File: config.mk
export PLATFORM = asap7
export DESIGN_NAME = if_fetch_unit
export DESIGN_NICKNAME = d
export VERILOG_FILES = /design/src/rtl/cpu_pkg.sv /design/src/rtl/if_next_pc.sv /design/src/rtl/if_fetch_unit.sv
export SDC_FILE = /design/constraint.sdc
export NUM_CORES = 1
export LEC_CHECK = 0
export BUFFER_PORTS_ARGS = -buffer_cell BUFx2_ASAP7_75t_R
export CAP_MARGIN = 10
export CORE_ASPECT_RATIO = 0.9
export CORE_MARGIN = 1
export CORE_UTILIZATION = 40
export CORNER = BC
export DETAILED_ROUTE_END_ITERATION = 10
export PLACE_DENSITY = 0.67
export SLEW_MARGIN = 20
export SYNTH_ARGS = -nofsm -noshare
export SYNTH_HDL_FRONTEND = slang
export SYNTH_HIERARCHICAL = 1
export SYNTH_MINIMUM_KEEP_SIZE = 0
export SYNTH_SLANG_ARGS = --single-unit
export TNS_END_PERCENT = 50
File: constraint.sdc
# times in ps, capacitances in fF
create_clock -name clk -period 240 [get_ports clk]
set_input_delay 24 -clock clk [delete_from_list [all_inputs] [get_ports clk]]
set_output_delay 24 -clock clk [all_outputs]
set_load 5 [all_outputs]
File: src/rtl/cpu_pkg.sv
// cpu_pkg: shared fetch-stage types and constants (state encoding, XLEN, nop word)
package cpu_pkg;
  localparam int XLEN = 32;
  localparam logic [XLEN-1:0] NOP_INSTR = 32'h0;
  typedef enum logic [1:0] {FETCH = 2'd0, HOLD = 2'd1, DRAIN = 2'd2} state_t;
endpackage

File: src/rtl/if_next_pc.sv
// if_next_pc: redirect detect and target mux (branch_taken/branch_target, jump/jump_target -> redirect, target; branch wins)
module if_next_pc
  import cpu_pkg::*;
(
  input  logic            branch_taken,
  input  logic [XLEN-1:0] branch_target,
  input  logic            jump,
  input  logic [XLEN-1:0] jump_target,
  output logic            redirect,
  output logic [XLEN-1:0] target
);
  assign redirect = branch_taken | jump;
  assign target = branch_taken ? branch_target : jump_target;
endmodule

File: src/rtl/if_fetch_unit.sv
// if_fetch_unit: IF stage PC + imem req/ack fetch FSM feeding IF/ID (clk, rst_n, stall, branch/jump redirects, imem_req/addr/ack/rdata, PCPlus4_IF/Instr_IF/valid_IF); IF_PERF_CNT_EN adds perf_fetch_cnt/perf_stall_cnt/perf_redirect_cnt
module if_fetch_unit
  import cpu_pkg::*;
#(
  parameter logic [XLEN-1:0] RESET_PC = 32'h0000_0000,
  parameter logic [XLEN-1:0] PC_STEP  = 32'd4
) (
  input  logic            clk,
  input  logic            rst_n,
  input  logic            stall,
  input  logic            branch_taken,
  input  logic [XLEN-1:0] branch_target,
  input  logic            jump,
  input  logic [XLEN-1:0] jump_target,
  output logic            imem_req,
  output logic [XLEN-1:0] imem_addr,
  input  logic            imem_ack,
  input  logic [XLEN-1:0] imem_rdata,
  output logic [XLEN-1:0] PCPlus4_IF,
  output logic [XLEN-1:0] Instr_IF,
  output logic            valid_IF
`ifdef IF_PERF_CNT_EN
  ,
  output logic [31:0]     perf_fetch_cnt,
  output logic [31:0]     perf_stall_cnt,
  output logic [31:0]     perf_redirect_cnt
`endif
);
  state_t state, state_n;
  logic [XLEN-1:0] pc, pc_n, pc_inc, hold_instr, redirect_pc, target;
  logic redirect, in_fetch, in_hold, in_drain, ack, advance;
  if_next_pc u_next_pc (
    .branch_taken (branch_taken),
    .branch_target(branch_target),
    .jump         (jump),
    .jump_target  (jump_target),
    .redirect     (redirect),
    .target       (target)
  );
  always_comb begin
    in_hold = state == HOLD;
    in_drain = state == DRAIN;
    in_fetch = ~in_hold & ~in_drain;
    ack = imem_ack & ~in_hold;
    pc_inc = pc + PC_STEP;
    imem_req = ~in_hold;
    imem_addr = pc;
    valid_IF = ~redirect & (in_hold | (in_fetch & ack));
    Instr_IF = ~valid_IF ? NOP_INSTR : in_hold ? hold_instr : imem_rdata;
    PCPlus4_IF = pc_inc;
    advance = valid_IF & ~stall;
    state_n = in_hold  ? ((redirect | ~stall) ? FETCH : HOLD)
            : in_drain ? (ack ? FETCH : DRAIN)
            : ack      ? ((stall & ~redirect) ? HOLD : FETCH)
            : redirect ? DRAIN : FETCH;
    // a redirect seen while a fetch is still outstanding is parked in redirect_pc until the ack
    pc_n = (redirect & (in_hold | ack)) ? target
         : (in_drain & ack)             ? redirect_pc
         : advance                      ? pc_inc
         : pc;
  end
  always_ff @(posedge clk or negedge rst_n) begin
    if (!rst_n) begin
      state <= FETCH;
      pc <= RESET_PC;
      hold_instr <= NOP_INSTR;
      redirect_pc <= '0;
    end else begin
      state <= state_n;
      pc <= pc_n;
      if (in_fetch & ack) hold_instr <= imem_rdata;
      if (redirect) redirect_pc <= target;
    end
  end
`ifdef IF_PERF_CNT_EN
  always_ff @(posedge clk or negedge rst_n) begin
    if (!rst_n) begin
      perf_fetch_cnt <= '0;
      perf_stall_cnt <= '0;
      perf_redirect_cnt <= '0;
    end else begin
      perf_fetch_cnt <= perf_fetch_cnt + {31'd0, advance};
      perf_stall_cnt <= perf_stall_cnt + {31'd0, in_hold | (in_fetch & ~ack)};
      perf_redirect_cnt <= perf_redirect_cnt + {31'd0, redirect};
    end
  end
`endif
endmodule

==> results.sh, run 1 <==
export IMPL_status="finished, violations left"
export IMPL_violations="setup timing"
export IMPL_cp_max_fo=4
export IMPL_coreArea_um2=231
export IMPL_crit_type="flip-flop to output port"
export IMPL_end_kind="output port"
export IMPL_ys_types=36
export IMPL_maxSlewHeadroom_pct=35.7
export IMPL_drtAntennaViolNets=0
export IMPL_fin_nets=1254
export IMPL_cp_data_required_time_ps=216
export IMPL_grt_pass1_wl_um=3910
export IMPL_fin_worst_skew_ps=3.29
export IMPL_antenna_cells=0
export IMPL_cts_max_path_buffers=2
export IMPL_drt_iter0_markers=174
export IMPL_rsz0062_at_grt="true"
export IMPL_postSynth_asyncResetShare_pct=100
export IMPL_regArea_um2=37.1
export IMPL_wirelength_um=2560
export IMPL_dieWidth_um=18.2
export IMPL_io_pins=200
export IMPL_multiInputGateArea_um2=51.4
export IMPL_fp_dieH_um=16.6
export IMPL_avgSynthCellArea_um2=0.132
export IMPL_synthFlopType="DFFASRHQNx1"
export IMPL_grt_start_max_net_pins=69
export IMPL_tightest_slew_ps=206
export IMPL_cts_max_level=3
export IMPL_routedWlPerCell_um=2.03
export IMPL_m3_usage_pct=19.8
export IMPL_seq_area_frac_synth_pct=39.2
export IMPL_grtUsageTotal_pct=10.0
export IMPL_grt_pass1_vias=7859
export IMPL_p_total_mw=2.03
export IMPL_ys_top_cells_by_area="DFFASRHQNx1, AO21x1, NOR2x1"
export IMPL_syn_cell_area_um2=94.7
export IMPL_peakVddDrop_v=0.00416
export IMPL_layout_setup_ws_ps=-52.0
export IMPL_crit_arrival_ps=268
export IMPL_synthCells=719
export IMPL_cts_buffers=9
export IMPL_die_area_um2=302
export IMPL_mostFrequentLayoutCells="BUFx2, AO21x1, DFFASRHQNx1, TIEHIx1, NOR2x1"
export IMPL_dp_hpwl_um=1840
export IMPL_max_cap_violations=0
export IMPL_cp_start_kind="flip-flop"
export IMPL_io_buffer_count=199
export IMPL_syn_to_final_growth_pct=41.3
export IMPL_cts_sinks=98
export IMPL_finalHoldViolCount=0
export IMPL_clkTransAtPathRegs_ps=22
export IMPL_gp_congestion=0.570
export IMPL_dr_pass1_iters=4
export IMPL_initial_utilization_pct=41.0
export IMPL_clkLatencyLatePin_ps=50
export IMPL_drive_gt1_share_pct=50.9
export IMPL_final_util_pct=57.9
export IMPL_p_leak_nw=75.7
export IMPL_final_common_cell="BUFx2"
export IMPL_vias=8410
export IMPL_grtUsagem2_pct=22.9
export IMPL_viasPerCell=6.66
export IMPL_p_per_area_mw_per_mm2=15200
export IMPL_ys_ff_latch=98
export IMPL_route_detailed_drc=0
export IMPL_synth_top_area_share_pct=39.2
export IMPL_gr_max_usage_layer="M2"
export IMPL_grt_use_m4_pct=2.96
export IMPL_holdCritPathClass="input pin to flip-flop"
export IMPL_row_count=53
export IMPL_post_route_period_util_pct=122
export IMPL_drv_slew=0
export IMPL_period_minus_slack_ps=292
export IMPL_synth_top_area_cell="DFFASRHQNx1"
export IMPL_yosys_warnings=33
export IMPL_fmax_ghz=3.42
export IMPL_grt_overflow=0
export IMPL_finalSetupViolCount=48
export IMPL_fillCellCount=1248
export IMPL_cts_tree="built"
export IMPL_ctsRootBufferMaster="BUFx4"
[final timing paths]
| check | end | cells after the start | from | slack (ps) |
|---|---|---|---|---|
| max reg2reg | imem_addr[30]$_DFFE_PN0P_ | 8 | imem_addr[2]$_DFFE_PN0P_ | -26 |
| max in group asynchronous | hold_instr[23]$_DFFE_PN0P_ | 4 | rst_n | 161 |
| min reg2reg | redirect_pc[27]$_DFFE_PN0P_ | 1 | redirect_pc[27]$_DFFE_PN0P_ | 38 |
| min | redirect_pc[16]$_DFFE_PN0P_ | 3 | jump_target[16] | 2 |
| min in group asynchronous | redirect_pc[2]$_DFFE_PN0P_ | 3 | rst_n | 7 |
| max | PCPlus4_IF[28] | 6 | imem_addr[2]$_DFFE_PN0P_ | -52 |
[registers in the layout, summed over array words and instances (netlist names)]
register / cells
redirect_pc: 32
imem_addr: 32
hold_instr: 32
state: 2
[area by class of cell]
type                            count  area share (%)
Clock inverter                      3           0.196
Timing Repair Buffer              378            25.0
Inverter                           61            2.04
Clock buffer                       13            1.13
Tie cell                           98            3.20
Sequential cell                    98            27.8
Tap cell                          106            2.31
Multi-Input combinational cell    506            38.4
[where the power goes]
group / switching [mW] / internal, mW
logic: 0.496 / 0.467
clock network: 0.216 / 0.160
registers: 0.0756 / 0.614
[logic make-up (layout without fill, tap and decap cells)]
logic type / count (synthesis) / count (layout) / share of synthesized area (%)
other: 1 / 98 / 0.0462
adders and majority gates: 2 / 2 / 0.277
buffers and inverters: 114 / 455 / 7.50
and+or+nand+nor: 259 / 259 / 24.6
DFF: 98 / 98 / 39.2
AOI/OAI and AO/OA: 229 / 229 / 25.7
xor gates and xnor gates: 16 / 16 / 2.71
[critical path, cell delays in order, from the launching register on]
cell and delay [ps]:
DFFASRHQNx1 46, OR5x1 41, OR4x1 37, OR3x1 27
OR4x1 32, AOI21x1 14, BUFx3 19
[synthesized netlist by cell type (6+ instances only)]
| library cell | number |
|---|---|
| AO21x1 | 109 |
| AOI21x1 | 6 |
| AOI221x1 | 9 |
| OR2x2 | 7 |
| OR4x1 | 15 |
| AND2x2 | 80 |
| DFFASRHQNx1 | 98 |
| OAI21x1 | 15 |
| NAND2x1 | 29 |
| INVx1 | 60 |
| AND3x1 | 12 |
| NOR2x1 | 93 |
| BUFx2 | 42 |
| BUFx6f | 6 |
| OA21x2 | 19 |
| XNOR2x2 | 15 |
| OA211x2 | 21 |
| AO21x2 | 29 |
| AO221x1 | 7 |
| OR3x1 | 13 |
[through the flow]
stage	setup slack (ps)	setup TNS, ps	cell area (um2)	hold slack [ps]	cells
after floorplan	-44.8	-489	99.0	7.10	816
after global placement	4.66	0	118	37.6	1128
after detailed placement	2.62	0	118	37.9	1128
after CTS	-50.4	-882	130	0.0804	1246
after global routing	-57.7	-1397	134	0.423	1263
final	-52.0	-1050	134	2.08	1263
[repair_timing]
action	CTS	global route
gates cloned	1	2
setup endpoints to repair	56	61
setup buffers	15	11
pin swaps	29	22
hold buffers	86	4
gates resized for setup	96	68
endpoints found under the hold margin	78	4
[per-layer routing]
| metal | wire length (um) | vias up | share of wire, % |
|---|---|---|---|
| M5 | 107 | 0 | 4.2 |
| M6 | 0 | 0 | 0 |
| M3 | 1230 | 582 | 48 |
| M4 | 287 | 126 | 11 |
| M1 | - | 3184 | - |
| M7 | 0 | - | 0 |
| M2 | 932 | 4518 | 36 |
Power figures use the tool's default switching activity.
==> inputs of run 2 (changes only) <==
--- a/config.mk
+++ b/config.mk
@@ -7,7 +7,7 @@
 export LEC_CHECK = 0
 export BUFFER_PORTS_ARGS = -buffer_cell BUFx2_ASAP7_75t_R
 export CAP_MARGIN = 10
-export CORE_ASPECT_RATIO = 0.9
+export CORE_ASPECT_RATIO = 0.7
 export CORE_MARGIN = 1
 export CORE_UTILIZATION = 40
 export CORNER = BC
==> run 2 against run 1 <==
The flow still finishes with violations (setup timing). Sequential share of layout area is 0.20 points lower. Register-to-register slack improved by 25 ps. Global-route usage is 0.56 points higher. Sequential power hardly changed. Core utilization down 0.063 points. Clock power fell by 8.0%. Critical path depth is the same. Critical path type unchanged. Largest power group unchanged.
==> results.sh, run 2 (synthesis gave the netlist of run 1 again) <==
export IMPL_cp_start_kind="flip-flop"
export IMPL_io_buffer_count=199
export IMPL_status="finished, violations left"
export IMPL_ff2ff_path_depth=8
export IMPL_tightest_slew_ps=109
export IMPL_grt_start_max_net_pins=69
export IMPL_cp_max_fo=4
export IMPL_final_cells=1261
export IMPL_drv_slew=0
export IMPL_io_pins=200
export IMPL_grt_overflow=0
export IMPL_grtUsageTotal_pct=10.6
export IMPL_coreArea_um2=233
export IMPL_die_area_um2=303
export IMPL_cp_data_required_time_ps=216
export IMPL_crit_type="flip-flop to output port"
export IMPL_grt_pass1_wl_um=4060
export IMPL_p_per_area_mw_per_mm2=14700
export IMPL_cts_max_path_buffers=2
export IMPL_clkTransAtPathRegs_ps=24
export IMPL_routedWlPerCell_um=2.15
export IMPL_post_route_period_util_pct=122
export IMPL_end_kind="output port"
export IMPL_cts_max_level=3
export IMPL_p_leak_nw=78.6
export IMPL_dr_pass1_iters=4
export IMPL_fin_worst_skew_ps=4.33
export IMPL_rr_endpoint="imem_addr[16]$_DFFE_PN0P_"
export IMPL_viasPerCell=6.77
export IMPL_fin_nets=1265
export IMPL_grt_pass1_vias=7938
export IMPL_fillCellCount=1254
export IMPL_cts_sinks=98
export IMPL_crit_arrival_ps=269
export IMPL_pre_cts_ws_ps=2.11
export IMPL_mostFrequentLayoutCells="BUFx2, AO21x1, DFFASRHQNx1, TIEHIx1, NOR2x1"
export IMPL_gp_congestion=0.586
export IMPL_reg2reg_slack_ps=-1
export IMPL_holdCritPathClass="input pin to async pin"
export IMPL_drt_iter0_markers=229
export IMPL_drive_gt1_share_pct=51.2
export IMPL_wl_m2_um=1040
export IMPL_wl_m3_um=1230
export IMPL_max_cap_violations=0
export IMPL_initial_utilization_pct=40.7
export IMPL_layout_setup_ws_ps=-53.4
export IMPL_syn_to_final_growth_pct=42.3
export IMPL_cts_buffers=9
export IMPL_vias=8541
export IMPL_peakVddDrop_v=0.00450
export IMPL_dieWidth_um=20.4
export IMPL_rsz0062_at_grt="true"
export IMPL_wirelength_um=2720
export IMPL_wl_m4_um=316
export IMPL_finalHoldViolCount=0
export IMPL_antenna_cells=0
export IMPL_maxSlewHeadroom_pct=65.9
export IMPL_ctsRootBufferMaster="BUFx4"
export IMPL_fmax_ghz=3.41
export IMPL_violations="setup timing"
export IMPL_finalSetupViolCount=59
export IMPL_rr_startpoint="imem_addr[2]$_DFFE_PN0P_"
export IMPL_dp_hpwl_um=1930
export IMPL_holdWs_ps=0.955
export IMPL_clkLatencyLatePin_ps=51
export IMPL_route_detailed_drc=0
export IMPL_dp_cells=1122
export IMPL_drtAntennaViolNets=0
export IMPL_row_count=47
export IMPL_final_common_cell="BUFx2"
export IMPL_fp_dieH_um=14.9
export IMPL_cts_tree="built"
export IMPL_final_util_pct=57.9
export IMPL_period_minus_slack_ps=293
## run 2: cell types whose count changed in the layout (fill, tap and decap cells not counted), moves of 3 or more
cell    change
BUFx4f      -5
INVx5       +4
AND2x4      +8
BUFx8       -3
BUFx2      +14
BUFx3       -7
AND2x2      -9
BUFx6f      +6
## run 2: worst max path at each step
stage                                   from                        end  slack [ps]  cells past startpoint
finish              imem_addr[2]$_DFFE_PN0P_             PCPlus4_IF[31]         -53                      6
global route        imem_addr[2]$_DFFE_PN0P_             PCPlus4_IF[20]         -60                      7
CTS                 imem_addr[2]$_DFFE_PN0P_             PCPlus4_IF[31]         -53                      6
detailed placement  imem_addr[6]$_DFFE_PN0P_             PCPlus4_IF[31]           2                      6
global placement    imem_addr[6]$_DFFE_PN0P_             PCPlus4_IF[31]           2                      6
floorplan           imem_addr[2]$_DFFE_PN0P_  imem_addr[30]$_DFFE_PN0P_         -45                      9
## run 2: per-stage QoR
| step | instance area [um2] | setup TNS (ps) | total power [mW] |
|---|---|---|---|
| floorplan | 99.0 | -489 | 1.30 |
| global placement | 119 | 0 | 1.56 |
| detailed placement | 119 | 0 | 1.57 |
| CTS | 129 | -1206 | 1.95 |
| global route | 135 | -1675 | 2.04 |
| finish | 135 | -1186 | 1.98 |
## run 2: cell type report
type,instances,area (um2),share of cell area [%]
Multi-Input combinational cell,507,51.9,38.5
Sequential cell,98,37.1,27.6
Timing Repair Buffer,388,34.5,25.6
Tie cell,98,4.29,3.18
Tap cell,94,2.74,2.03
Inverter,61,2.73,2.02
Clock buffer,9,0.919,0.681
Clock inverter,6,0.598,0.443
## run 2: repair_timing
action,CTS,global route
setup buffers,8,16
endpoints found under the hold margin,76,3
hold buffers,87,3
resized for setup,60,102
setup endpoints to repair,57,70
gates cloned,3,7
pin swaps,16,22
## run 2: per-layer routing
| metal | up-vias | global-route usage (%) | part of all wire, % |
|---|---|---|---|
| M6 | 0 | 0 | 0 |
| M3 | 610 | 19.4 | 45 |
| M7 | - | 0 | 0 |
| M4 | 151 | 3.90 | 12 |
| M2 | 4573 | 25.6 | 38 |
| M1 | 3207 | - | - |
| M5 | 0 | 3.07 | 4.8 |
## run 2: worst max-delay path, stage by stage (launching register included)
cell	delay (ps)
DFFASRHQNx1	46
OR5x1	39
OR4x1	35
OR4x2	38
NOR2x1	15
XNOR2x2	29
BUFx6f	15
## run 2: power breakdown
| group | leakage (nW) | internal (mW) | switching (mW) |
|---|---|---|---|
| Combinational | 66.1 | 0.444 | 0.496 |
| Clock | 1.16 | 0.111 | 0.234 |
| Sequential | 11.4 | 0.614 | 0.0767 |
| Total | 78.6 | 1.17 | 0.807 |
==> inputs of run 3 (changes only) <==
--- a/config.mk
+++ b/config.mk
@@ -7,12 +7,12 @@
 export LEC_CHECK = 0
 export BUFFER_PORTS_ARGS = -buffer_cell BUFx2_ASAP7_75t_R
 export CAP_MARGIN = 10
-export CORE_ASPECT_RATIO = 0.7
 export CORE_MARGIN = 1
 export CORE_UTILIZATION = 40
 export CORNER = BC
 export DETAILED_ROUTE_END_ITERATION = 10
 export PLACE_DENSITY = 0.67
+export REMOVE_ABC_BUFFERS = 1
 export SLEW_MARGIN = 20
 export SYNTH_ARGS = -nofsm -noshare
 export SYNTH_HDL_FRONTEND = slang
==> run 3 against run 2 <==
The flow finishes with violations (hold timing, setup timing). Register-to-register slack got worse by 17 ps. Count of clock-buffer cells in the layout increased by 2. First-iteration DRC count decreased by 15%. Sequential cell count unchanged. Critical path depth unchanged. Worst hold slack got worse by 8.3 ps. Largest cell class unchanged. Setup slack improved by 6.7 ps. Core utilization increased by 0.18 points. Clock power increased by 8.1%. Final cell count increased by 0.79%. Highest routed layer unchanged.
==> results.sh, run 3 (synthesis gave the netlist of run 1 again) <==
export IMPL_p_leak_nw=76.4
export IMPL_final_common_cell="BUFx2"
export IMPL_fp_dieH_um=17.4
export IMPL_wl_m2_um=963
export IMPL_die_area_um2=302
export IMPL_holdWs_ps=-7.38
export IMPL_dr_pass1_iters=4
export IMPL_antenna_cells=0
export IMPL_cts_sinks=98
export IMPL_crit_type="flip-flop to output port"
export IMPL_viasPerCell=6.64
export IMPL_routedWlPerCell_um=2.02
export IMPL_cp_max_fo=3
export IMPL_crit_arrival_ps=263
export IMPL_wl_m4_um=316
export IMPL_crit_path_start="imem_addr[2]$_DFFE_PN0P_"
export IMPL_rr_startpoint="imem_addr[2]$_DFFE_PN0P_"
export IMPL_grt_start_max_net_pins=99
export IMPL_clkLatencyLatePin_ps=51
export IMPL_cts_max_path_buffers=2
export IMPL_dpl_instance_area_um2=118
export IMPL_finalHoldViolCount=5
export IMPL_grt_pass1_vias=7649
export IMPL_dp_hpwl_um=1730
export IMPL_drt_iter0_markers=194
export IMPL_end_kind="output port"
export IMPL_ctsRootBufferMaster="BUFx4"
export IMPL_finalSetupViolCount=62
export IMPL_grtUsageTotal_pct=9.88
export IMPL_syn_to_final_growth_pct=42.1
export IMPL_cts_buffers=9
export IMPL_holdCritPathClass="input pin to async pin"
export IMPL_drtAntennaViolNets=0
export IMPL_maxSlewHeadroom_pct=40.7
export IMPL_period_minus_slack_ps=287
export IMPL_post_route_period_util_pct=119
export IMPL_tightest_slew_ps=190
export IMPL_critPathSlowestCell="DFFASRHQNx1"
export IMPL_cp_data_required_time_ps=216
export IMPL_io_pins=200
export IMPL_grt_pass1_wl_um=3890
export IMPL_layout_setup_ws_ps=-46.7
export IMPL_io_buffer_count=199
export IMPL_fin_nets=1256
export IMPL_wl_m3_um=1220
export IMPL_clkTransAtPathRegs_ps=24
export IMPL_row_count=56
export IMPL_fin_worst_skew_ps=4.17
export IMPL_route_detailed_drc=0
export IMPL_design_area_um2=135
export IMPL_vias=8442
export IMPL_cts_max_level=3
export IMPL_gp_congestion=0.564
export IMPL_status="finished, violations left"
export IMPL_initial_utilization_pct=40.9
export IMPL_max_cap_violations=0
export IMPL_violations="hold timing, setup timing"
export IMPL_fillCellCount=1186
export IMPL_dieWidth_um=17.4
export IMPL_crit_chain="OR5x1, OR4x1, OR4x2, NOR2x1, XNOR2x2, BUFx6f"
export IMPL_max_stage_delay_ps=46
export IMPL_fmax_ghz=3.49
export IMPL_p_per_area_mw_per_mm2=15000
export IMPL_final_util_pct=58.0
export IMPL_grt_overflow=0
export IMPL_mostFrequentLayoutCells="BUFx2, AO21x1, DFFASRHQNx1, TIEHIx1, NOR2x1"
export IMPL_peakVddDrop_v=0.00418
export IMPL_rsz0062_at_grt="true"
export IMPL_drv_slew=0
export IMPL_cts_tree="built"
export IMPL_wirelength_um=2570
export IMPL_drive_gt1_share_pct=50.2
export IMPL_cp_start_kind="flip-flop"
export IMPL_coreArea_um2=232
==> run 3: cell count changes in the layout (fill, tap and decap cells not counted), sizes merged <==
cell / change
AND2: +4
BUF: -11
CKINVDC: +1
INV: -2
==> run 3: power breakdown <==
part           internal (mW)  total (mW)  switching, mW  leakage [nW]
Combinational          0.467       0.964          0.497          63.6
Clock                  0.150       0.373          0.223          1.37
Sequential             0.615       0.687         0.0725          11.4
Total                   1.23        2.02          0.792          76.4
==> run 3: final timing paths <==
kind	end	slack [ps]	cells past startpoint
setup / recovery	PCPlus4_IF[31]	-47	6
hold / removal	redirect_pc[3]$_DFFE_PN0P_	-7	3
setup reg to reg	imem_addr[13]$_DFFE_PN0P_	-18	10
hold reg to reg	redirect_pc[27]$_DFFE_PN0P_	38	1
max in group asynchronous	hold_instr[24]$_DFFE_PN0P_	182	3
min in group clk	redirect_pc[17]$_DFFE_PN0P_	2	3
==> run 3: final cells by class <==
type	instances	area, um2	area share [%]
inverters	61	2.71	2.01
clock inverters	5	0.627	0.466
flip-flops and latches	98	37.1	27.6
multi-input cells	511	52.2	38.8
clock buffers	11	1.33	0.986
well taps	112	3.27	2.43
tie cells	98	4.29	3.18
repair buffers	375	33.1	24.6
==> run 3: per-stage QoR <==
step	hold slack [ps]	setup TNS [ps]	std cells	power [mW]	worst slack, ps
2_1_floorplan	7.10	-18557	763	1.28	-250
3_3_place_gp	37.5	0	1132	1.55	6.96
3_5_place_dp	38.0	0	1132	1.55	4.17
4_1_cts	0.258	-903	1255	1.99	-50.7
5_1_grt	0.0994	-1460	1271	2.09	-55.9
6_report	-7.38	-1036	1271	2.02	-46.7
==> run 3: routing by layer <==
layer / part of all wire (%) / GRT usage, %
M2: 37 / 23.6
M3: 47 / 19.1
M4: 12 / 3.36
M5: 2.9 / 2.35
M6: 0 / 0
M7: 0 / 0
==> run 3: timing repair <==
item / CTS / global route
gates resized for setup: 96 / 82
endpoints found under the hold margin: 56 / 4
pin swaps: 23 / 40
setup endpoints to repair: 57 / 67
setup buffers: 14 / 11
hold buffers: 86 / 4
cloned: 7 / 2
==> run 3: worst max-delay path: cells and delay by family (launching register included) <==
family / cells / cell delay, ps
simple gates: 4 / 122
xor+xnor: 1 / 28
buf+inv: 1 / 15
flops: 1 / 46
